[config.mk]
export PLATFORM = asap7
export DESIGN_NAME = placement_controller_flat
export DESIGN_NICKNAME = d
export VERILOG_FILES = /design/src/rtl/placement_controller_if.sv /design/src/rtl/placement_controller.sv /design/src/flat_wrapper.sv
export SDC_FILE = /design/constraint.sdc
export NUM_CORES = 1
export LEC_CHECK = 0
export BUFFER_PORTS_ARGS = -buffer_cell BUFx2_ASAP7_75t_R
export CAP_MARGIN = 20
export CELL_PAD_IN_SITES_DETAIL_PLACEMENT = 1
export CELL_PAD_IN_SITES_GLOBAL_PLACEMENT = 1
export CORE_MARGIN = 0.75
export CORE_UTILIZATION = 45
export CORNER = TC
export CTS_BUF_LIST = BUFx8_ASAP7_75t_R
export DETAILED_ROUTE_END_ITERATION = 7
export GPL_TIMING_DRIVEN = 1
export PLACE_DENSITY = 0.82
export SLEW_MARGIN = 20
export SYNTH_ARGS = -nofsm -noshare
export SYNTH_HDL_FRONTEND = slang
export SYNTH_SLANG_ARGS = --single-unit
[constraint.sdc]
# times in ps, capacitances in fF
create_clock -name clk -period 460 [get_ports clk]
set_input_delay 69 -clock clk [delete_from_list [all_inputs] [get_ports clk]]
set_output_delay 69 -clock clk [all_outputs]
set_load 2 [all_outputs]
[src/rtl/placement_controller_if.sv]
// Placement controller bus: game control, buttons, cursor readback,
// cursor commands and placement results.
interface placement_controller_if;
  logic       start;
  logic       game_over;
  logic       btn_up;
  logic       btn_down;
  logic       btn_left;
  logic       btn_right;
  logic       btn_confirm;
  logic [2:0] i_actual;
  logic [2:0] j_actual;
  logic       cell_occupied;
  logic [2:0] i_next;
  logic [2:0] j_next;
  logic       enable;
  logic       place_valid;
  logic [2:0] place_i;
  logic [2:0] place_j;
  logic       player;
  logic       place_error;
  logic       turn_timeout;
  logic [1:0] state;

  modport master (
    output start, game_over,
    output btn_up, btn_down, btn_left, btn_right, btn_confirm,
    output i_actual, j_actual, cell_occupied,
    input  i_next, j_next, enable,
    input  place_valid, place_i, place_j,
    input  player, place_error, turn_timeout, state
  );

  modport slave (
    input  start, game_over,
    input  btn_up, btn_down, btn_left, btn_right, btn_confirm,
    input  i_actual, j_actual, cell_occupied,
    output i_next, j_next, enable,
    output place_valid, place_i, place_j,
    output player, place_error, turn_timeout, state
  );
endinterface

[src/rtl/placement_controller.sv]
// Turn and cursor sequencer: button edges to cursor commands,
// placement validation, player alternation and turn timeout.
module placement_controller #(
  parameter int BOARD_N        = 6,
  parameter int TIMEOUT_CYCLES = 50_000_000
) (
  input logic                   clk,
  input logic                   rst,
  placement_controller_if.slave pc_if
);

  typedef enum logic [1:0] {
    IDLE  = 2'd0,
    COLOC = 2'd1,
    CHECK = 2'd2,
    PLACE = 2'd3
  } state_e;

  localparam int          TW    = $clog2(TIMEOUT_CYCLES);
  localparam logic [TW-1:0] TLAST = TW'(TIMEOUT_CYCLES - 1);
  localparam logic [2:0]  MAXC  = 3'(BOARD_N - 1);

  state_e        state_q, state_d;
  logic [TW-1:0] timer_q, timer_d;
  logic          player_q, player_d;
  logic [2:0]    i_next_q, i_next_d;
  logic [2:0]    j_next_q, j_next_d;
  logic          enable_q, enable_d;
  logic          pvalid_q, pvalid_d;
  logic          perr_q, perr_d;
  logic          tout_q, tout_d;
  logic [2:0]    place_i_q, place_i_d;
  logic [2:0]    place_j_q, place_j_d;
  logic [4:0]    btn_prev_q;

  logic [4:0] btn;
  logic [4:0] ev;
  logic [4:0] act;
  logic       oor;

  function automatic logic [2:0] dec_w(input logic [2:0] v);
    return (v == 3'd0) ? MAXC : v - 3'd1;
  endfunction

  function automatic logic [2:0] inc_w(input logic [2:0] v);
    return (v == MAXC) ? 3'd0 : v + 3'd1;
  endfunction

  assign btn = {pc_if.btn_right, pc_if.btn_left, pc_if.btn_down,
                pc_if.btn_up, pc_if.btn_confirm};
  assign ev  = btn & ~btn_prev_q;
  // lowest set bit wins: confirm > up > down > left > right
  assign act = ev & (~ev + 5'd1);
  assign oor = ({1'b0, pc_if.i_actual} >= 4'(BOARD_N)) ||
               ({1'b0, pc_if.j_actual} >= 4'(BOARD_N));

  always_comb begin
    state_d   = state_q;
    timer_d   = timer_q;
    player_d  = player_q;
    i_next_d  = i_next_q;
    j_next_d  = j_next_q;
    enable_d  = 1'b0;
    pvalid_d  = 1'b0;
    perr_d    = 1'b0;
    tout_d    = 1'b0;
    place_i_d = place_i_q;
    place_j_d = place_j_q;

    if (pc_if.game_over) begin
      state_d = IDLE;
    end else begin
      unique case (state_q)
        IDLE: begin
          if (pc_if.start) begin
            state_d  = COLOC;
            player_d = 1'b0;
            timer_d  = '0;
            i_next_d = 3'd0;
            j_next_d = 3'd0;
            enable_d = 1'b1;
          end
        end
        COLOC: begin
          timer_d = timer_q + TW'(1);
          if (timer_q == TLAST) begin
            tout_d   = 1'b1;
            player_d = ~player_q;
            timer_d  = '0;
            i_next_d = 3'd0;
            j_next_d = 3'd0;
            enable_d = 1'b1;
          end else begin
            unique case (1'b1)
              act[0]: begin
                place_i_d = pc_if.i_actual;
                place_j_d = pc_if.j_actual;
                state_d   = CHECK;
              end
              act[1]: begin
                i_next_d = dec_w(pc_if.i_actual);
                j_next_d = pc_if.j_actual;
                enable_d = 1'b1;
              end
              act[2]: begin
                i_next_d = inc_w(pc_if.i_actual);
                j_next_d = pc_if.j_actual;
                enable_d = 1'b1;
              end
              act[3]: begin
                i_next_d = pc_if.i_actual;
                j_next_d = dec_w(pc_if.j_actual);
                enable_d = 1'b1;
              end
              act[4]: begin
                i_next_d = pc_if.i_actual;
                j_next_d = inc_w(pc_if.j_actual);
                enable_d = 1'b1;
              end
              default: ;
            endcase
            if (|act[4:1] && oor) begin
              i_next_d = 3'd0;
              j_next_d = 3'd0;
            end
          end
        end
        CHECK: begin
          if (pc_if.cell_occupied) begin
            perr_d  = 1'b1;
            state_d = COLOC;
          end else begin
            pvalid_d = 1'b1;
            state_d  = PLACE;
          end
        end
        PLACE: begin
          player_d = ~player_q;
          timer_d  = '0;
          i_next_d = 3'd0;
          j_next_d = 3'd0;
          enable_d = 1'b1;
          state_d  = COLOC;
        end
        default: state_d = IDLE;
      endcase
    end
  end

  always_ff @(posedge clk or negedge rst) begin
    if (!rst) begin
      state_q    <= IDLE;
      timer_q    <= '0;
      player_q   <= 1'b0;
      i_next_q   <= 3'd0;
      j_next_q   <= 3'd0;
      enable_q   <= 1'b0;
      pvalid_q   <= 1'b0;
      perr_q     <= 1'b0;
      tout_q     <= 1'b0;
      place_i_q  <= 3'd0;
      place_j_q  <= 3'd0;
      btn_prev_q <= 5'd0;
    end else begin
      state_q    <= state_d;
      timer_q    <= timer_d;
      player_q   <= player_d;
      i_next_q   <= i_next_d;
      j_next_q   <= j_next_d;
      enable_q   <= enable_d;
      pvalid_q   <= pvalid_d;
      perr_q     <= perr_d;
      tout_q     <= tout_d;
      place_i_q  <= place_i_d;
      place_j_q  <= place_j_d;
      btn_prev_q <= btn;
    end
  end

  assign pc_if.i_next       = i_next_q;
  assign pc_if.j_next       = j_next_q;
  assign pc_if.enable       = enable_q;
  assign pc_if.place_valid  = pvalid_q;
  assign pc_if.place_i      = place_i_q;
  assign pc_if.place_j      = place_j_q;
  assign pc_if.player       = player_q;
  assign pc_if.place_error  = perr_q;
  assign pc_if.turn_timeout = tout_q;
  assign pc_if.state        = state_q;

endmodule

[src/flat_wrapper.sv]
// flat-port wrapper written by rule: the top's interface ports become plain ports
module placement_controller_flat 
#(
  parameter int BOARD_N        = 6,
  parameter int TIMEOUT_CYCLES = 50_000_000
)
  (clk, rst, pc_if_start, pc_if_game_over, pc_if_btn_up, pc_if_btn_down, pc_if_btn_left, pc_if_btn_right, pc_if_btn_confirm, pc_if_i_actual, pc_if_j_actual, pc_if_cell_occupied, pc_if_i_next, pc_if_j_next, pc_if_enable, pc_if_place_valid, pc_if_place_i, pc_if_place_j, pc_if_player, pc_if_place_error, pc_if_turn_timeout, pc_if_state);
  placement_controller_if pc_if_i ();
  input logic clk;
  input logic rst;
  input wire logic [$bits(pc_if_i.start)-1:0] pc_if_start;
  input wire logic [$bits(pc_if_i.game_over)-1:0] pc_if_game_over;
  input wire logic [$bits(pc_if_i.btn_up)-1:0] pc_if_btn_up;
  input wire logic [$bits(pc_if_i.btn_down)-1:0] pc_if_btn_down;
  input wire logic [$bits(pc_if_i.btn_left)-1:0] pc_if_btn_left;
  input wire logic [$bits(pc_if_i.btn_right)-1:0] pc_if_btn_right;
  input wire logic [$bits(pc_if_i.btn_confirm)-1:0] pc_if_btn_confirm;
  input wire logic [$bits(pc_if_i.i_actual)-1:0] pc_if_i_actual;
  input wire logic [$bits(pc_if_i.j_actual)-1:0] pc_if_j_actual;
  input wire logic [$bits(pc_if_i.cell_occupied)-1:0] pc_if_cell_occupied;
  output wire logic [$bits(pc_if_i.i_next)-1:0] pc_if_i_next;
  output wire logic [$bits(pc_if_i.j_next)-1:0] pc_if_j_next;
  output wire logic [$bits(pc_if_i.enable)-1:0] pc_if_enable;
  output wire logic [$bits(pc_if_i.place_valid)-1:0] pc_if_place_valid;
  output wire logic [$bits(pc_if_i.place_i)-1:0] pc_if_place_i;
  output wire logic [$bits(pc_if_i.place_j)-1:0] pc_if_place_j;
  output wire logic [$bits(pc_if_i.player)-1:0] pc_if_player;
  output wire logic [$bits(pc_if_i.place_error)-1:0] pc_if_place_error;
  output wire logic [$bits(pc_if_i.turn_timeout)-1:0] pc_if_turn_timeout;
  output wire logic [$bits(pc_if_i.state)-1:0] pc_if_state;
  assign pc_if_i.start = pc_if_start;
  assign pc_if_i.game_over = pc_if_game_over;
  assign pc_if_i.btn_up = pc_if_btn_up;
  assign pc_if_i.btn_down = pc_if_btn_down;
  assign pc_if_i.btn_left = pc_if_btn_left;
  assign pc_if_i.btn_right = pc_if_btn_right;
  assign pc_if_i.btn_confirm = pc_if_btn_confirm;
  assign pc_if_i.i_actual = pc_if_i_actual;
  assign pc_if_i.j_actual = pc_if_j_actual;
  assign pc_if_i.cell_occupied = pc_if_cell_occupied;
  assign pc_if_i_next = pc_if_i.i_next;
  assign pc_if_j_next = pc_if_i.j_next;
  assign pc_if_enable = pc_if_i.enable;
  assign pc_if_place_valid = pc_if_i.place_valid;
  assign pc_if_place_i = pc_if_i.place_i;
  assign pc_if_place_j = pc_if_i.place_j;
  assign pc_if_player = pc_if_i.player;
  assign pc_if_place_error = pc_if_i.place_error;
  assign pc_if_turn_timeout = pc_if_i.turn_timeout;
  assign pc_if_state = pc_if_i.state;
  placement_controller #(.BOARD_N(BOARD_N), .TIMEOUT_CYCLES(TIMEOUT_CYCLES)) u_core (.clk(clk), .rst(rst), .pc_if(pc_if_i));
endmodule
[asap7_excerpts/config.mk]
# Excerpt of asap7/config.mk
# The design's config.mk overrides what is set with ?=.
export DONT_USE_CELLS          = *x1p*_ASAP7* *xp*_ASAP7*
export DONT_USE_CELLS          += SDF* ICG*
export IO_PLACER_H             ?= M4
export IO_PLACER_V             ?= M5
export PLACE_DENSITY ?= 0.60
export MIN_ROUTING_LAYER       ?= M2
export MIN_CLK_ROUTING_LAYER   ?= M4
export MAX_ROUTING_LAYER       ?= M7
[asap7_excerpts/tech.lef]
# Excerpt of asap7/lef/asap7_tech_1x_201209.lef
LAYER M2
  TYPE ROUTING ;
  DIRECTION HORIZONTAL ;
  WIDTH 0.018 ;
  PITCH 0.045 0.036 ;
END M2
LAYER M3
  TYPE ROUTING ;
  DIRECTION VERTICAL ;
  PITCH 0.036 ;
  WIDTH 0.018 ;
END M3
LAYER M4
  TYPE ROUTING ;
  DIRECTION HORIZONTAL ;
  PITCH 0.048 ;
  WIDTH 0.024 ;
END M4
LAYER M5
  TYPE ROUTING ;
  DIRECTION VERTICAL ;
  PITCH 0.048 ;
  WIDTH 0.024 ;
END M5
LAYER M6
  TYPE ROUTING ;
  DIRECTION HORIZONTAL ;
  PITCH 0.064 ;
  WIDTH 0.032 ;
END M6
LAYER M7
  TYPE ROUTING ;
  DIRECTION VERTICAL ;
  PITCH 0.064 ;
  WIDTH 0.032 ;
  TYPE ROUTING ;
  DIRECTION VERTICAL ;
END M7
# Excerpt of asap7/lef/asap7sc7p5t_28_R_1x_220121a.lef
SITE asap7sc7p5t
  CLASS CORE ;
  SIZE 0.054 BY 0.270 ;
END asap7sc7p5t
[asap7_excerpts/setRC.tcl]
# Excerpt of asap7/setRC.tcl
# kohm/um and fF/um, for estimates until the routed wires are extracted.
set_layer_rc -layer M2 -resistance 4.62311E-02 -capacitance 1.84542E-01
set_layer_rc -layer M3 -resistance 3.63251E-02 -capacitance 1.53955E-01
set_layer_rc -layer M4 -resistance 2.03083E-02 -capacitance 1.89434E-01
set_layer_rc -layer M5 -resistance 1.93005E-02 -capacitance 1.71593E-01
set_layer_rc -layer M6 -resistance 1.18619E-02 -capacitance 1.76146E-01
set_layer_rc -layer M7 -resistance 1.25311E-02 -capacitance 1.47030E-01
set_wire_rc -signal -resistance 3.23151E-02 -capacitance 1.73323E-01
set_wire_rc -clock -resistance 5.13971E-02 -capacitance 1.44549E-01
[asap7_excerpts/cells.lib]
/* Parts of the Liberty data used for synthesis and timing (excerpt, values as in the source).
   Cells: for some kinds of gate, the type with the most instances after synthesis (run 1). It also
   covers part of the worst setup path after layout (run 1). Some of that path's arcs have their
   delay table, in full. All files have the units and conditions of the first. Other cells,
   attributes and tables are omitted. */
/* asap7/lib/NLDM/asap7sc7p5t_INVBUF_RVT_TT_nldm_220122.lib.gz */
library (asap7sc7p5t_INVBUF_RVT_TT_nldm_211120) {
  delay_model : table_lookup;
  capacitive_load_unit (1,ff);
  leakage_power_unit : "1pW";
  time_unit : "1ps";
  voltage_unit : "1V";
  nom_temperature : 25;
  nom_voltage : 0.7;
  operating_conditions (PVT_0P7V_25C) {
    process : 1;
    temperature : 25;
    voltage : 0.7;
  }
  cell (INVx1_ASAP7_75t_R) {
    area : 0.04374;
    leakage_power () {
      value : 51.1588;
    }
    pin (Y) {
      direction : output;
      function : "!A";
    }
    pin (A) {
      direction : input;
      capacitance : 0.619928;
    }
  }
}
/* asap7/lib/NLDM/asap7sc7p5t_OA_RVT_TT_nldm_211120.lib.gz */
library (asap7sc7p5t_OA_RVT_TT_nldm_211120) {
  lu_table_template (delay_template_7x7_x1) {
    variable_1 : input_net_transition;
    variable_2 : total_output_net_capacitance;
  }
  cell (OAI21x1_ASAP7_75t_R) {
    area : 0.11664;
    pin (Y) {
      direction : output;
      function : "(!A1 * !A2) + (!B)";
      timing () {
        related_pin : "A2";
        timing_sense : negative_unate;
        timing_type : combinational;
        cell_fall (delay_template_7x7_x1) {
          index_1 ("5, 10, 20, 40, 80, 160, 320");
          index_2 ("0.72, 1.44, 2.88, 5.76, 11.52, 23.04, 46.08");
          values ( \
            "7.93771, 10.0274, 14.1564, 22.3488, 38.6922, 71.3622, 136.674", \
            "9.15038, 11.2579, 15.4091, 23.6117, 39.9646, 72.624, 137.934", \
            "11.1191, 13.4981, 17.8524, 26.0543, 42.4635, 75.1129, 140.378", \
            "14.0621, 16.9359, 21.9755, 30.9006, 47.2554, 79.7916, 145.194", \
            "17.9028, 21.7487, 28.0838, 38.6772, 56.7831, 89.4328, 155.082", \
            "22.6691, 27.8013, 36.4449, 50.1675, 72.1214, 108.749, 174.267", \
            "28.2211, 35.3071, 47.0391, 65.5644, 94.2023, 138.655, 212.516" \
          );
        }
      }
    }
    pin (A1) {
      direction : input;
      capacitance : 1.1124;
    }
    pin (A2) {
      direction : input;
      capacitance : 0.952497;
    }
    pin (B) {
      direction : input;
      capacitance : 1.25069;
    }
  }
}
/* asap7/lib/NLDM/asap7sc7p5t_SEQ_RVT_TT_nldm_220123.lib */
library (asap7sc7p5t_SEQ_RVT_TT_nldm_220123) {
  lu_table_template (delay_template_7x7) {
    variable_1 : input_net_transition;
    variable_2 : total_output_net_capacitance;
  }
  cell (DFFASRHQNx1_ASAP7_75t_R) {
    area : 0.37908;
    leakage_power () {
      value : 288.555;
    }
    pin (QN) {
      direction : output;
      function : "IQN";
      timing () {
        related_pin : "CLK";
        timing_sense : non_unate;
        timing_type : rising_edge;
        cell_fall (delay_template_7x7) {
          index_1 ("5, 10, 20, 40, 80, 160, 320");
          index_2 ("0.72, 1.44, 2.88, 5.76, 11.52, 23.04, 46.08");
          values ( \
            "52.3163, 58.133, 67.2161, 80.6453, 102.26, 141.037, 216.121", \
            "54.0278, 59.8579, 68.9454, 82.3745, 103.994, 142.767, 217.848", \
            "57.3852, 63.2169, 72.3062, 85.7377, 107.359, 146.133, 221.215", \
            "63.0432, 68.8819, 77.9739, 91.4094, 113.046, 151.79, 226.828", \
            "71.2421, 77.1001, 86.1947, 99.6339, 121.274, 160.028, 235.072", \
            "82.509, 88.3227, 97.4044, 110.844, 132.466, 171.227, 246.26", \
            "97.6352, 103.419, 112.47, 125.896, 147.549, 186.348, 261.403" \
          );
        }
      }
    }
    pin (CLK) {
      direction : input;
      capacitance : 0.462899;
    }
    pin (D) {
      direction : input;
      capacitance : 0.561679;
    }
    pin (RESETN) {
      direction : input;
      capacitance : 0.73979;
    }
    pin (SETN) {
      direction : input;
      capacitance : 1.07945;
    }
    ff (IQN,IQNN) {
      clear : "!SETN";
      clocked_on : "CLK";
      next_state : "!D";
      preset : "!RESETN";
    }
  }
}
/* asap7/lib/NLDM/asap7sc7p5t_SIMPLE_RVT_TT_nldm_211120.lib.gz */
library (asap7sc7p5t_SIMPLE_RVT_TT_nldm_211120) {
  lu_table_template (delay_template_7x7_x1) {
    variable_1 : input_net_transition;
    variable_2 : total_output_net_capacitance;
  }
  cell (NOR2x2_ASAP7_75t_R) {
    area : 0.1458;
    pin (Y) {
      direction : output;
      function : "(!A * !B)";
      timing () {
        related_pin : "A";
        timing_sense : negative_unate;
        timing_type : combinational;
        cell_rise (delay_template_7x7_x1) {
          index_1 ("5, 10, 20, 40, 80, 160, 320");
          index_2 ("1.44, 2.88, 5.76, 11.52, 23.04, 46.08, 92.16");
          values ( \
            "9.42473, 12.3153, 18.0024, 29.2776, 51.7681, 96.7169, 186.599", \
            "10.9319, 13.8412, 19.5567, 30.8409, 53.3391, 98.3042, 188.183", \
            "13.3093, 16.5588, 22.3175, 33.6461, 56.1678, 101.148, 191.059", \
            "16.4824, 20.3832, 27.1956, 38.9716, 61.5099, 106.616, 196.553", \
            "20.5685, 25.7308, 34.2541, 48.2989, 72.3096, 117.356, 207.345", \
            "25.0246, 32.1889, 43.6669, 61.4673, 90.4907, 138.681, 228.939", \
            "29.5983, 39.4457, 55.1439, 79.2723, 115.73, 174.693, 270.315" \
          );
        }
      }
    }
    pin (A) {
      direction : input;
      capacitance : 1.93079;
    }
    pin (B) {
      direction : input;
      capacitance : 2.05083;
    }
  }
  cell (OR3x1_ASAP7_75t_R) {
    area : 0.08748;
    leakage_power () {
      value : 98.7865;
    }
    pin (Y) {
      direction : output;
      function : "(A) + (B) + (C)";
    }
    pin (A) {
      direction : input;
      capacitance : 0.591509;
    }
    pin (B) {
      direction : input;
      capacitance : 0.553062;
    }
    pin (C) {
      direction : input;
      capacitance : 0.553348;
    }
  }
}
# Word level (Yosys, flattened, before mapping)
# Cells that the tools add are included.
[word_totals]
reg_bits = 50
output_inout_bits = 19
[classes]
n_reduce_logical = 15
n_lt_le_gt_ge = 2
add_sub_neg = 6
n_mux = 39
bitwise = 7
eq_ne = 13
[op_table]
columns = ["operator", "n"]
rows = [
  ["26-bit case mux with 3 select lines", 1],
  ["26-bit 2-to-1 mux", 2],
  ["3-bit case mux with 3 select lines", 4],
  ["3-bit 2-to-1 mux", 9],
  ["26-bit by 1-bit adder with 26-bit output (second input constant)", 1],
  ["26-bit equality test (second input constant)", 1],
  ["4-bit AND reduction", 4],
  ["1-bit 2-to-1 mux", 15],
  ["6-bit by 2-bit != test with 1-bit output (second input constant)", 2],
  ["5-bit AND", 2],
  ["2-bit 2-to-1 mux", 5],
  ["5-bit NOT", 2],
  ["2-bit case mux with 4 select lines", 1],
  ["3-bit by 1-bit adder with 3-bit output (second input constant)", 2],
  ["3-bit equality test (second input constant)", 2],
  ["3-bit >= comparator (second input constant)", 2],
  ["3-bit zero test", 2],
  ["3-bit != test (second input constant)", 2],
  ["1-bit case mux with 3 select lines", 2],
  ["3-bit AND reduction", 2],
  ["3-bit by 1-bit subtractor with 3-bit output (second input constant)", 2],
  ["5-bit by 1-bit adder with 5-bit output (second input constant)", 1],
  ["2-bit equality test (second input constant)", 2],
  ["2-bit OR reduction", 2],
  ["10 further kinds", 12],
]

# Logic depth before layout (Yosys ltp)
# Gate-level depths: netlist (run 1).
[depth]
depth_word = 10
depth_mapped = 7
ltp_nobuf = 5

# Least setup slack after synthesis (run 1)
# OpenSTA, ideal clock, no wires.
[synth_path]
path_kind = "register to register"
from = "reg u_core.timer_q[0]"
to = "reg u_core.state_q[0], in the netlist u_core.pc_if.state[0]"
setup_time_ps = 18.9
arrival_ps = 268.1
setup_slack_ps = 173.0
t_required_ps = 441.1
stages_incl_launch_ff = 7
path_cell_list = "DFFASRHQNx1 -> OR4x2 -> NOR2x2 -> AND5x2 -> BUFx6f -> OA22x2 -> OA21x2"
[synth_via]
elab_chain_cells = 3
[synth_rtl]
columns = ["element", "line_no", "rtl"]
rows = [
  ["from (decl)", "placement_controller.sv:24", "logic [TW-1:0] timer_q, timer_d;"],
  ["from (signal assigned)", "placement_controller.sv:166", "timer_q <= timer_d;"],
  ["26-bit equality test", "placement_controller.sv:86", "if (timer_q == TLAST) begin"],
  ["3-bit != test (no line)", "n/a", ""],
  ["3-bit AND reduction (no line)", "n/a", ""],
  ["to (signal assigned)", "placement_controller.sv:165", "state_q <= state_d;"],
  ["to (decl)", "placement_controller.sv:23", "state_e state_q, state_d;"],
]
# No other way between the ends.
# A chain may end at the register's enable or synchronous reset.

# Worst setup path in the final report (run 1)
[layout_path]
from = "reg u_core.timer_q[0]"
to = "reg u_core.timer_q[20]"
[layout_via]
elab_chain_cells = 3
word_cells_on_any_way = 4
cone_classes = "add/sub (1); eq/ne (1); mux (2)"
[layout_rtl]
columns = ["element", "line_no", "rtl"]
rows = [
  ["26-bit by 1-bit adder with 26-bit output / 26-bit equality test (equally long branches)", "placement_controller.sv:85, placement_controller.sv:86", ""],
  ["26-bit 2-to-1 mux (*)", "placement_controller.sv:86", ""],
  ["26-bit case mux with 3 select lines (*)", "placement_controller.sv:73", "unique case (state_q)"],
]
# Mark *: on every way between the ends. The rest lies on a longest branch, timed or not.

# Use of the excerpt's cells after synthesis (run 1)
[synth_cell_usage]
columns = ["lib_cell", "n", "area_um2"]
rows = [
  ["DFFASRHQNx1", 50, 18.954],
  ["INVx1", 39, 1.706],
  ["OR3x1", 24, 2.100],
  ["OAI21x1", 14, 1.633],
  ["NOR2x2", 2, 0.292],
  ["other types (31)", 144, 15.163],
  ["total", 273, 39.847],
]

# Cell delays on the worst setup path of the routed design (run 1)
# With extracted wires. A load is pins plus wire; the timer also models wire resistance, so a delay can differ from the table's value at that load.
[layout_launch]
path_kind = "register to register"
launch_clk_at_ps = 50.3
[layout_arcs]
columns = ["lib_cell", "arc", "edges", "wire_delay_in_ps", "in_slew_ps", "fanout", "load_fF", "cell_delay_ps", "t_out_ps"]
rows = [
  ["DFFASRHQNx1", "CLK to QN", "rise to fall", 0.0, 21.1, 6, 4.77, 81.2, 131.5],
  ["OR4x2", "A to Y", "fall to fall", 0.5, 53.2, 5, 4.59, 61.6, 193.5],
  ["NOR2x2", "A to Y", "fall to rise", 0.7, 30.5, 4, 3.42, 19.7, 213.9],
  ["AND5x2", "D to Y", "rise to rise", 0.3, 24.5, 14, 12.08, 65.5, 279.7],
  ["OAI21x1", "A2 to Y", "rise to fall", 2.2, 66.6, 13, 9.48, 46.3, 328.2],
  ["OA211x2", "C to Y", "fall to fall", 2.2, 74.1, 1, 0.76, 60.0, 390.3],
]
[layout_capture]
arrival_ps = 390.4
t_required_ps = 502.7
setup_slack_ps = 112.2

==> results of run 1 <==
## kinds of logic after synthesis
| family | count (synthesis) | synth area share [%] |
|---|---|---|
| other | 1 | 0.110 |
| AND/OR/NAND/NOR | 112 | 26.7 |
| AO/OA/AOI/OAI | 57 | 16.9 |
| buffers and inverters | 46 | 5.93 |
| flip-flops | 50 | 47.6 |
| XOR/XNOR | 7 | 2.82 |
## path summary, 6_finish.rpt
kind,start,to,slack (ps)
worst max-delay path,u_core.timer_q[0]$_DFFE_PN0P_,u_core.timer_q[20]$_DFFE_PN0P_,112
worst min-delay path,pc_if_btn_right,u_core.btn_prev_q[4]$_DFF_PN0_,19
worst max register to register,u_core.timer_q[0]$_DFFE_PN0P_,u_core.timer_q[20]$_DFFE_PN0P_,112
worst min register to register,u_core.timer_q[24]$_DFFE_PN0P_,u_core.timer_q[24]$_DFFE_PN0P_,64
max in group asynchronous,rst,u_core.pc_if.place_i[0]$_DFFE_PN0P_,354
min in group asynchronous,rst,u_core.timer_q[3]$_DFFE_PN0P_,55
## synth_stat cells, drive strengths merged
| master | count |
|---|---|
| OR2 | 12 |
| AND2 | 11 |
| NOR3 | 2 |
| NAND2 | 17 |
| NOR2 | 9 |
| AO32 | 3 |
| AND4 | 4 |
| OA22 | 1 |
| AOI22 | 2 |
| AOI211 | 1 |
| TIEHI | 1 |
| OR4 | 9 |
| XOR2 | 1 |
| BUF | 6 |
| AO31 | 1 |
| AO21 | 6 |
| AND3 | 17 |
| OA211 | 6 |
| AND5 | 6 |
| DFFASRHQN | 50 |
| XNOR2 | 6 |
| AO22 | 6 |
| OA21 | 11 |
| INV | 40 |
| OR3 | 25 |
| OAI21 | 14 |
| AO221 | 2 |
| AOI21 | 4 |
## registers in the layout (all words and copies together), names as in the netlist, 2 cells and up
name                  flops
u_core.timer_q           26
u_core.pc_if.i_next       3
u_core.pc_if.j_next       3
u_core.pc_if.state        2
u_core.pc_if.place_i      3
u_core.pc_if.place_j      3
u_core.btn_prev_q         5
## cells in the final DEF, fill, tap and decap left out, drive strengths merged, types with 9 or more instances in the layout
master	n
DFFASRHQN	50
NAND2	17
AND2	11
OAI21	14
INV	41
BUF	41
OA21	11
AND3	17
NOR2	9
TIEHI	50
OR2	12
OR3	25
OR4	9
## through the flow
stage	instance area (um^2)	utilization, %
finish	47.2	54.7
global route	47.2	54.7
CTS	47.2	54.7
detailed placement	45.9	53.2
global placement	45.9	53.2
floorplan	42.0	-
## critical path: cells and delay by family, from the launching register on
family          cells  cell delay, ps
simple gates        3             147
flops               1              81
compound gates      2             106
## area by class of cell
cell class | instances | area [um^2] | share of cell area (%)
Clock buffer | 7 | 1.22 | 2.60
Timing Repair Buffer | 34 | 2.48 | 5.25
Tap cell | 68 | 1.98 | 4.20
Sequential cell | 50 | 19.0 | 40.2
Clock inverter | 1 | 0.102 | 0.216
Inverter | 40 | 1.76 | 3.74
Multi-Input combinational cell | 176 | 18.5 | 39.2
Tie cell | 50 | 2.19 | 4.64
## per-layer routing
layer / part of all wire (%) / vias to the layer above / track usage (%) / wire length, um
M7: 0 / - / 0 / 0
M6: 0 / 0 / 0 / 0
M2: 42 / 1575 / 18.3 / 303
M3: 48 / 123 / 15.3 / 354
M4: 7.3 / 29 / 2.24 / 53
M5: 2.7 / 0 / 1.92 / 20
M1: - / 1061 / - / -
## power groups by stage
stage                     clock, mW  sequential (mW)  combinational (mW)
after floorplan                   0            0.104              0.0374
after global placement            0            0.104              0.0535
after detailed placement          0            0.105              0.0542
after CTS                    0.0974            0.102              0.0544
after global routing          0.101            0.103              0.0572
final                        0.0964            0.102              0.0538
==> impl_metrics.ini, run 1 <==
[outcome]
status = finished clean

[global_route]
grt_first_pass_wirelength_um = 1210
gr-total-overflow = 0
track_usage_pct = 7.73
grt_max_degree = 51
grt_pass1_vias = 2563

[worst_setup_path]
cp_slowest_cell = DFFASRHQNx1
crit_arrival_ps = 390
crit_fanout = 14
start_kind = flop
crit_chain = OR4x2, NOR2x2, AND5x2, OAI21x1, OA211x2
crit_type = reg2reg
cpPeakStageDelay_ps = 81
cp-end-kind = flop
reg2regPathDepth = 5
required_ps = 503

[power]
p_per_area_nw_per_um2 = 5350
internal_power_uw = 172
p_leak_nw = 31.0
p_sw_share_pct = 31.7
max-vdd-ir-drop_v = 0.00166
switchingPower_uw = 79.9
finalPower_uw = 252
p_seq_share_pct = 40.4
power_frac_comb_pct = 21.3
clkPwrFrac_pct = 38.2

[sta]
timing.fmax_ghz = 2.88
finalSetupViolations = 0
fin_ws_ps = 112
hold_violations = 0
worstMarginPinSlew_ps = 224
rsz0062_at_grt = false
fin_crit_sh_pct = 75.6
finClkSkew_ps = 4.47
timing.hold.ws_ps = 18.7
slew_viol_final = 0
max_slew_margin_pct = 29.9
finalSetupTns_ps = 0
period_needed_ps = 348

[placed_design]
gp_congestion = 0.533
dp_slack_ps = 119
place_inst = 418
portBuffers = 34
hpwl_um = 559

[logic_synthesis]
ys_warn_count = 1
synth_area_um2 = 39.8
syn_avg_cell_area_um2 = 0.146
yosys-top-cells-area = DFFASRHQNx1 48%, OR3x1 5.3%, INVx1 4.3%
yosys.area.top_type = DFFASRHQNx1
yosys.area.top_type_share_pct = 47.6
yosysSeqAreaShare_pct = 47.6
synth.distinct_cells = 36
ys_ff_latch = 50
synth_cells = 273

[clock_tree]
clk_latency_ps = 50
cts_setup_buffers = 0
postCtsHoldBufs = 0
cts_tree = built
cts_max_level = 2
cts_buffer_depth = 2
numCtsBuffers = 5
cts_resized = 0
numClockSinks = 50
clk_pin_slew_ps = 21
clock-root-buffer = BUFx8

[floorplan]
row_count = 34
die-area_um2 = 119
dieHeight_um = 10.9
coreArea_um2 = 86.3
die_width_um = 10.9
io-pin-count = 35
start_util_pct = 46.2

[layout]
drive_gt1_share_pct = 27.4
area_growth_syn_to_layout_pct = 18.4
n_antenna_cell = 0
fin_cells = 426
layout.nets = 373
n_fill_cell = 590

[hold_path]
hold_depth = 1
hold_path_class = in2reg

[route]
drtIter0Drc = 74
num_vias = 2788
drtPass1Iterations = 4
drt-total-wl_um = 730
viasPerCell = 6.54
routedWlPerCell_um = 1.71
final_antenna_net_count = 0
post-route-drc-count = 0

[run]
cap_viol_max_count = 0
Note: power is estimated with default switching activity, not from simulation.
==> inputs of run 2 (changes only) <==
--- a/config.mk
+++ b/config.mk
@@ -5,6 +5,7 @@
 export SDC_FILE = /design/constraint.sdc
 export NUM_CORES = 1
 export LEC_CHECK = 0
+export ABC_AREA = 1
 export BUFFER_PORTS_ARGS = -buffer_cell BUFx2_ASAP7_75t_R
 export CAP_MARGIN = 20
 export CELL_PAD_IN_SITES_DETAIL_PLACEMENT = 1
==> constraint.sdc (replaced) <==
# times in ps, capacitances in fF
create_clock -name clk -period 320 [get_ports clk]
set_input_delay 48 -clock clk [delete_from_list [all_inputs] [get_ports clk]]
set_output_delay 48 -clock clk [all_outputs]
set_load 2 [all_outputs]
==> impl_metrics.ini, run 2 <==
[route]
drtPass1Iterations = 3
final_antenna_net_count = 0
routedWlPerCell_um = 1.71
post-route-drc-count = 0
num_vias = 3085
viasPerCell = 5.90
drt-total-wl_um = 892
drtIter0Drc = 44

[worst_setup_path]
crit_buf_inv = 0
crit_family = simple AND/OR/NAND/NOR gates
crit_chain = NOR2x1, NAND3x1, NOR2x1, NAND3x2, NOR2x2, XOR2x2, NOR2x1
crit_type = reg2reg
path_common_cell = NOR2x1
cpPeakStageDelay_ps = 81
required_ps = 352
reg2regPathDepth = 7
path_depth = 7
cp_slowest_cell = DFFASRHQNx1
reg2reg_from = u_core.timer_q[9]$_DFFE_PN0P_
start_kind = flop
crit_arrival_ps = 326
cp-end-kind = flop
crit_fanout = 8
worst-r2r-setup-slack_ps = 26
timing.rr.end = u_core.timer_q[14]$_DFFE_PN0P_

[power]
p_sw_share_pct = 40.0
finalPower_uw = 550
max-vdd-ir-drop_v = 0.00339
p_per_area_nw_per_um2 = 9940
clkPwrFrac_pct = 23.2
p_seq_share_pct = 36.3
switchingPower_uw = 220
power_frac_comb_pct = 40.5
internal_power_uw = 330
p_leak_nw = 36.5

[hold_path]
hold_path_class = in2reg
hold_depth = 2
whs_endpoint = u_core.pc_if.place_error$_DFF_PN0_
hold_start = pc_if_cell_occupied

[run]
cap_viol_max_count = 0

[logic_synthesis]
synth_xor_area_share_pct = 2.03
synth.distinct_cells = 34
syn_avg_cell_area_um2 = 0.133
synthArstFlopShare_pct = 100
ys_warn_count = 1
yosys.area.top_type = DFFASRHQNx1
synth_compound_gate_area_share_pct = 14.3
synth_simple_gate_area_share_pct = 35.6
synth_area_um2 = 47.3
synth.most_common_cell = NAND2x1
synth_comb_area_leader = simple AND/OR/NAND/NOR gates
synth_cells = 355
synthAdderAreaFrac_pct = 0
synthTopCellsByCount = 60 x NAND2x1, 56 x INVx1, 50 x DFFASRHQNx1
yosysSeqAreaShare_pct = 40.0
ys.flop_type = DFFASRHQNx1
ys_ff_latch = 50
yosys-top-cells-area = DFFASRHQNx1 40%, NAND2x1 11%, NOR2x1 8.5%
yosys.area.top_type_share_pct = 40.0

[clock_tree]
postCtsHoldBufs = 2
numCtsBuffers = 5
cts_tree = built
cts_max_level = 2
cts_setup_buffers = 0
clock-root-buffer = BUFx8
cts_resized = 0
clk_latency_ps = 50
numClockSinks = 50
clk_pin_slew_ps = 18
cts_buffer_depth = 2

[layout]
drive_gt1_share_pct = 24.7
top_regs = u_core.timer_q x26, u_core.btn_prev_q x5
n_antenna_cell = 0
top_register = u_core.timer_q
final_cell_mix = 60 x NAND2x1, 56 x INVx1, 50 x DFFASRHQNx1, 50 x TIEHIx1, 46 x NOR2x1
layout.nets = 464
final_common_cell = NAND2x1
area_growth_syn_to_layout_pct = 16.9
largest_reg_flops = 26

[sta]
hold_violations = 0
rsz0062_at_grt = false
period_needed_ps = 294
finalSetupTns_ps = 0
worstMarginPinSlew_ps = 224
finClkSkew_ps = 3.26
fin_crit_sh_pct = 92.0
max_slew_margin_pct = 29.9
finalSetupViolations = 0
timing.fmax_ghz = 3.40
slew_viol_final = 0

[floorplan]
row_count = 37
dieHeight_um = 11.8
io-pin-count = 35
coreArea_um2 = 102
die-area_um2 = 138
start_util_pct = 46.4
die_width_um = 11.8

[placed_design]
portBuffers = 34
gp_congestion = 0.571
hpwl_um = 718

[global_route]
grt_pass1_vias = 3201
gr-total-overflow = 0
track_usage_pct = 8.42
grt_max_degree = 51
grt_first_pass_wirelength_um = 1490

[outcome]
status = finished clean
run 2: cell types whose count changed in the layout (fill, tap and decap cells not counted), sizes merged, moves of 6 or more:
cell,change
OR3,-22
AOI21,+11
NOR2,+41
NAND3,+7
OR2,-10
BUF,+9
NAND2,+52
AND5,-6
OR4,-9
XNOR2,-6
INV,+23
run 2: worst register-to-register path, stage by stage (launching register included):
cell	delay (ps)
DFFASRHQNx1	81
NOR2x1	35
NAND3x1	29
NOR2x1	26
NAND3x2	35
NOR2x2	28
XOR2x2	32
NOR2x1	11
run 2: kinds of logic after synthesis:
| group | Yosys count |
|---|---|
| flip-flops | 50 |
| buffers and inverters | 69 |
| AND/OR/NAND/NOR | 170 |
| XOR/XNOR | 6 |
| AO/OA/AOI/OAI | 59 |
| other | 1 |
run 2: routing by layer:
| layer | wire, um | up-vias | track usage (%) | share of wire [%] |
|---|---|---|---|---|
| M1 | - | 1234 | - | - |
| M2 | 351 | 1740 | 18.3 | 39 |
| M3 | 480 | 89 | 18.5 | 54 |
| M4 | 45 | 22 | 2.31 | 5.0 |
| M5 | 15 | 0 | 1.73 | 1.7 |
| M6 | 0 | 0 | 0 | 0 |
| M7 | 0 | - | 0 | 0 |
run 2: power by group through the flow:
stage                     clock network (mW)  registers, mW  logic [mW]
after global placement                     0          0.202       0.219
after global routing                   0.136          0.202       0.235
after CTS                              0.131          0.200       0.223
final                                  0.128          0.200       0.223
after floorplan                            0          0.201       0.176
after detailed placement                   0          0.204       0.222
run 2: worst max-delay path by stage:
stage	startpoint	slack, ps	end
3_3_place_gp	u_core.timer_q[10]$_DFFE_PN0P_	28	u_core.timer_q[14]$_DFFE_PN0P_
2_1_floorplan	u_core.pc_if.state[0]$_DFFE_PN0P_	43	u_core.pc_if.j_next[0]$_DFFE_PN0P_
4_1_cts	u_core.timer_q[9]$_DFFE_PN0P_	27	u_core.timer_q[14]$_DFFE_PN0P_
6_report	u_core.timer_q[9]$_DFFE_PN0P_	26	u_core.timer_q[14]$_DFFE_PN0P_
3_5_place_dp	u_core.timer_q[2]$_DFFE_PN0P_	24	u_core.timer_q[22]$_DFFE_PN0P_
5_1_grt	u_core.timer_q[10]$_DFFE_PN0P_	12	u_core.timer_q[14]$_DFFE_PN0P_
run 2: area by class of cell:
class / count / area, um^2
Clock buffer: 6 / 1.05
Clock inverter: 2 / 0.146
Fill cell: 758 / 46.6
Inverter: 62 / 2.90
Multi-Input combinational cell: 235 / 24.6
Sequential cell: 50 / 19.0
Tap cell: 74 / 2.16
Tie cell: 50 / 2.19
Timing Repair Buffer: 44 / 3.34
run 2: metrics by stage:
step	setup WS [ps]	hold WS, ps	std cells	instance area (um^2)	utilization [%]
2_1_floorplan	42.6	26.8	404	49.5	-
3_3_place_gp	28.3	54.7	510	53.8	52.8
3_5_place_dp	24.0	54.9	510	53.8	52.8
4_1_cts	26.9	1.04	520	55.1	54.1
5_1_grt	11.9	14.2	523	55.3	54.3
6_report	25.7	16.6	523	55.3	54.3
==> inputs of run 3 (changes only) <==
--- a/config.mk
+++ b/config.mk
@@ -16,7 +16,7 @@
 export CTS_BUF_LIST = BUFx8_ASAP7_75t_R
 export DETAILED_ROUTE_END_ITERATION = 7
 export GPL_TIMING_DRIVEN = 1
-export PLACE_DENSITY = 0.82
+export PLACE_DENSITY = 0.79
 export SLEW_MARGIN = 20
 export SYNTH_ARGS = -nofsm -noshare
 export SYNTH_HDL_FRONTEND = slang
==> impl_metrics.ini, run 3 (same netlist as run 2, synthesis figures left out) <==
[outcome]
status = finished clean

[layout]
n_fill_cell = 738
final_core_util_pct = 54.1
area_growth_syn_to_layout_pct = 16.5
layout.nets = 463
largest_reg_flops = 26
n_antenna_cell = 0
regArea_um2 = 19.0
top_register = u_core.timer_q
multiInputGateArea_um2 = 24.6
final_cell_mix = 60 x NAND2x1, 56 x INVx1, 50 x DFFASRHQNx1, 50 x TIEHIx1, 46 x NOR2x1
drive_gt1_share_pct = 24.2
final_common_cell = NAND2x1
fin_area_um2 = 55.1
top_regs = u_core.timer_q x26, u_core.btn_prev_q x5

[worst_setup_path]
crit_fanout = 8
timing.rr.end = u_core.timer_q[14]$_DFFE_PN0P_
start_kind = flop
crit_type = reg2reg
worst-r2r-setup-slack_ps = 23
required_ps = 351
reg2regPathDepth = 7
reg2reg_from = u_core.timer_q[9]$_DFFE_PN0P_
cp-end-kind = flop
crit_arrival_ps = 328

[floorplan]
coreArea_um2 = 102
io-pin-count = 35
die-area_um2 = 138
row_count = 37
dieHeight_um = 11.8
start_util_pct = 46.4
die_width_um = 11.8

[route]
drt-total-wl_um = 861
post-route-drc-count = 0
drtPass1Iterations = 2
drtIter0Drc = 33
routedWlPerCell_um = 1.66
final_antenna_net_count = 0
num_vias = 3044
viasPerCell = 5.85

[clock_tree]
numClockSinks = 50
clk_latency_ps = 49
cts_tree = built
cts_buffer_depth = 2
clk_pin_slew_ps = 17
numCtsBuffers = 5
cts_setup_buffers = 0
cts_max_level = 2
clock-root-buffer = BUFx8

[sta]
hold_violations = 0
max_slew_margin_pct = 28.9
timing.hold.ws_ps = 1.71
worstMarginPinSlew_ps = 227
finalSetupViolations = 0
fin_crit_sh_pct = 92.9
timing.fmax_ghz = 3.36
finalSetupTns_ps = 0
finClkSkew_ps = 2.65
period_needed_ps = 297
slew_viol_final = 0
rsz0062_at_grt = false

[global_route]
grt_pass1_vias = 3210
grt_first_pass_wirelength_um = 1430
track_usage_pct = 8.17
gr-total-overflow = 0
grt_max_degree = 51

[placed_design]
hpwl_um = 696
place_area_um2 = 53.9
portBuffers = 34
gp_congestion = 0.549

[power]
p_leak_nw = 36.4
max-vdd-ir-drop_v = 0.00275
p_per_area_nw_per_um2 = 9790

[hold_path]
whs_endpoint = u_core.btn_prev_q[3]$_DFF_PN0_
hold_path_class = in2reg
hold_start = pc_if_btn_left
hold_depth = 1

[run]
cap_viol_max_count = 0
run 3: how the worst max path moves through the flow:
stage / startpoint / to / slack, ps / cells past startpoint
5_1_grt: u_core.timer_q[9]$_DFFE_PN0P_ / u_core.timer_q[14]$_DFFE_PN0P_ / 12 / 7
3_3_place_gp: u_core.timer_q[10]$_DFFE_PN0P_ / u_core.timer_q[14]$_DFFE_PN0P_ / 28 / 7
3_5_place_dp: u_core.pc_if.state[0]$_DFFE_PN0P_ / u_core.timer_q[22]$_DFFE_PN0P_ / 25 / 7
6_report: u_core.timer_q[9]$_DFFE_PN0P_ / u_core.timer_q[14]$_DFFE_PN0P_ / 23 / 7
2_1_floorplan: u_core.pc_if.state[0]$_DFFE_PN0P_ / u_core.pc_if.j_next[0]$_DFFE_PN0P_ / 43 / 9
4_1_cts: u_core.timer_q[9]$_DFFE_PN0P_ / u_core.timer_q[14]$_DFFE_PN0P_ / 23 / 7
run 3: final cells by class:
cell class	count	share of cell area [%]
tie cells	50	3.97
flip-flops and latches	50	34.4
inverters	62	5.26
clock buffers	6	1.90
repair buffers	43	5.95
multi-input cells	235	44.6
well taps	74	3.91
run 3: through the flow:
| stage | cells | power, mW | setup WS (ps) |
|---|---|---|---|
| CTS | 518 | 0.545 | 23.4 |
| global route | 520 | 0.563 | 11.6 |
| floorplan | 404 | 0.376 | 42.6 |
| detailed placement | 511 | 0.424 | 24.7 |
| finish | 520 | 0.540 | 22.6 |
| global placement | 511 | 0.421 | 28.0 |
run 3: where the power goes:
group	internal [mW]	leakage [nW]	switching (mW)
clock network	0.0639	1.43	0.0558
logic	0.0886	27.2	0.131
registers	0.175	7.72	0.0256
run 3: timing repair:
action / CTS / global route
endpoints found under the hold margin: 1 / 2
hold buffers: 1 / 2
gates resized for setup: 0 / 0
run 3: critical path, cell delays in order (launching register included):
cell and delay (ps):
DFFASRHQNx1 79, NOR2x1 34, NAND3x1 31, NOR2x1 27
NAND3x2 36, NOR2x2 25, XOR2x2 32, NOR2x1 10
run 3: per-layer routing:
metal	global-route usage, %	routed length [um]	vias up
M4	2.16	45	28
M1	-	-	1230
M7	0	0	-
M3	18.3	470	95
M6	0	0	0
M5	2.18	21	0
M2	16.9	324	1691
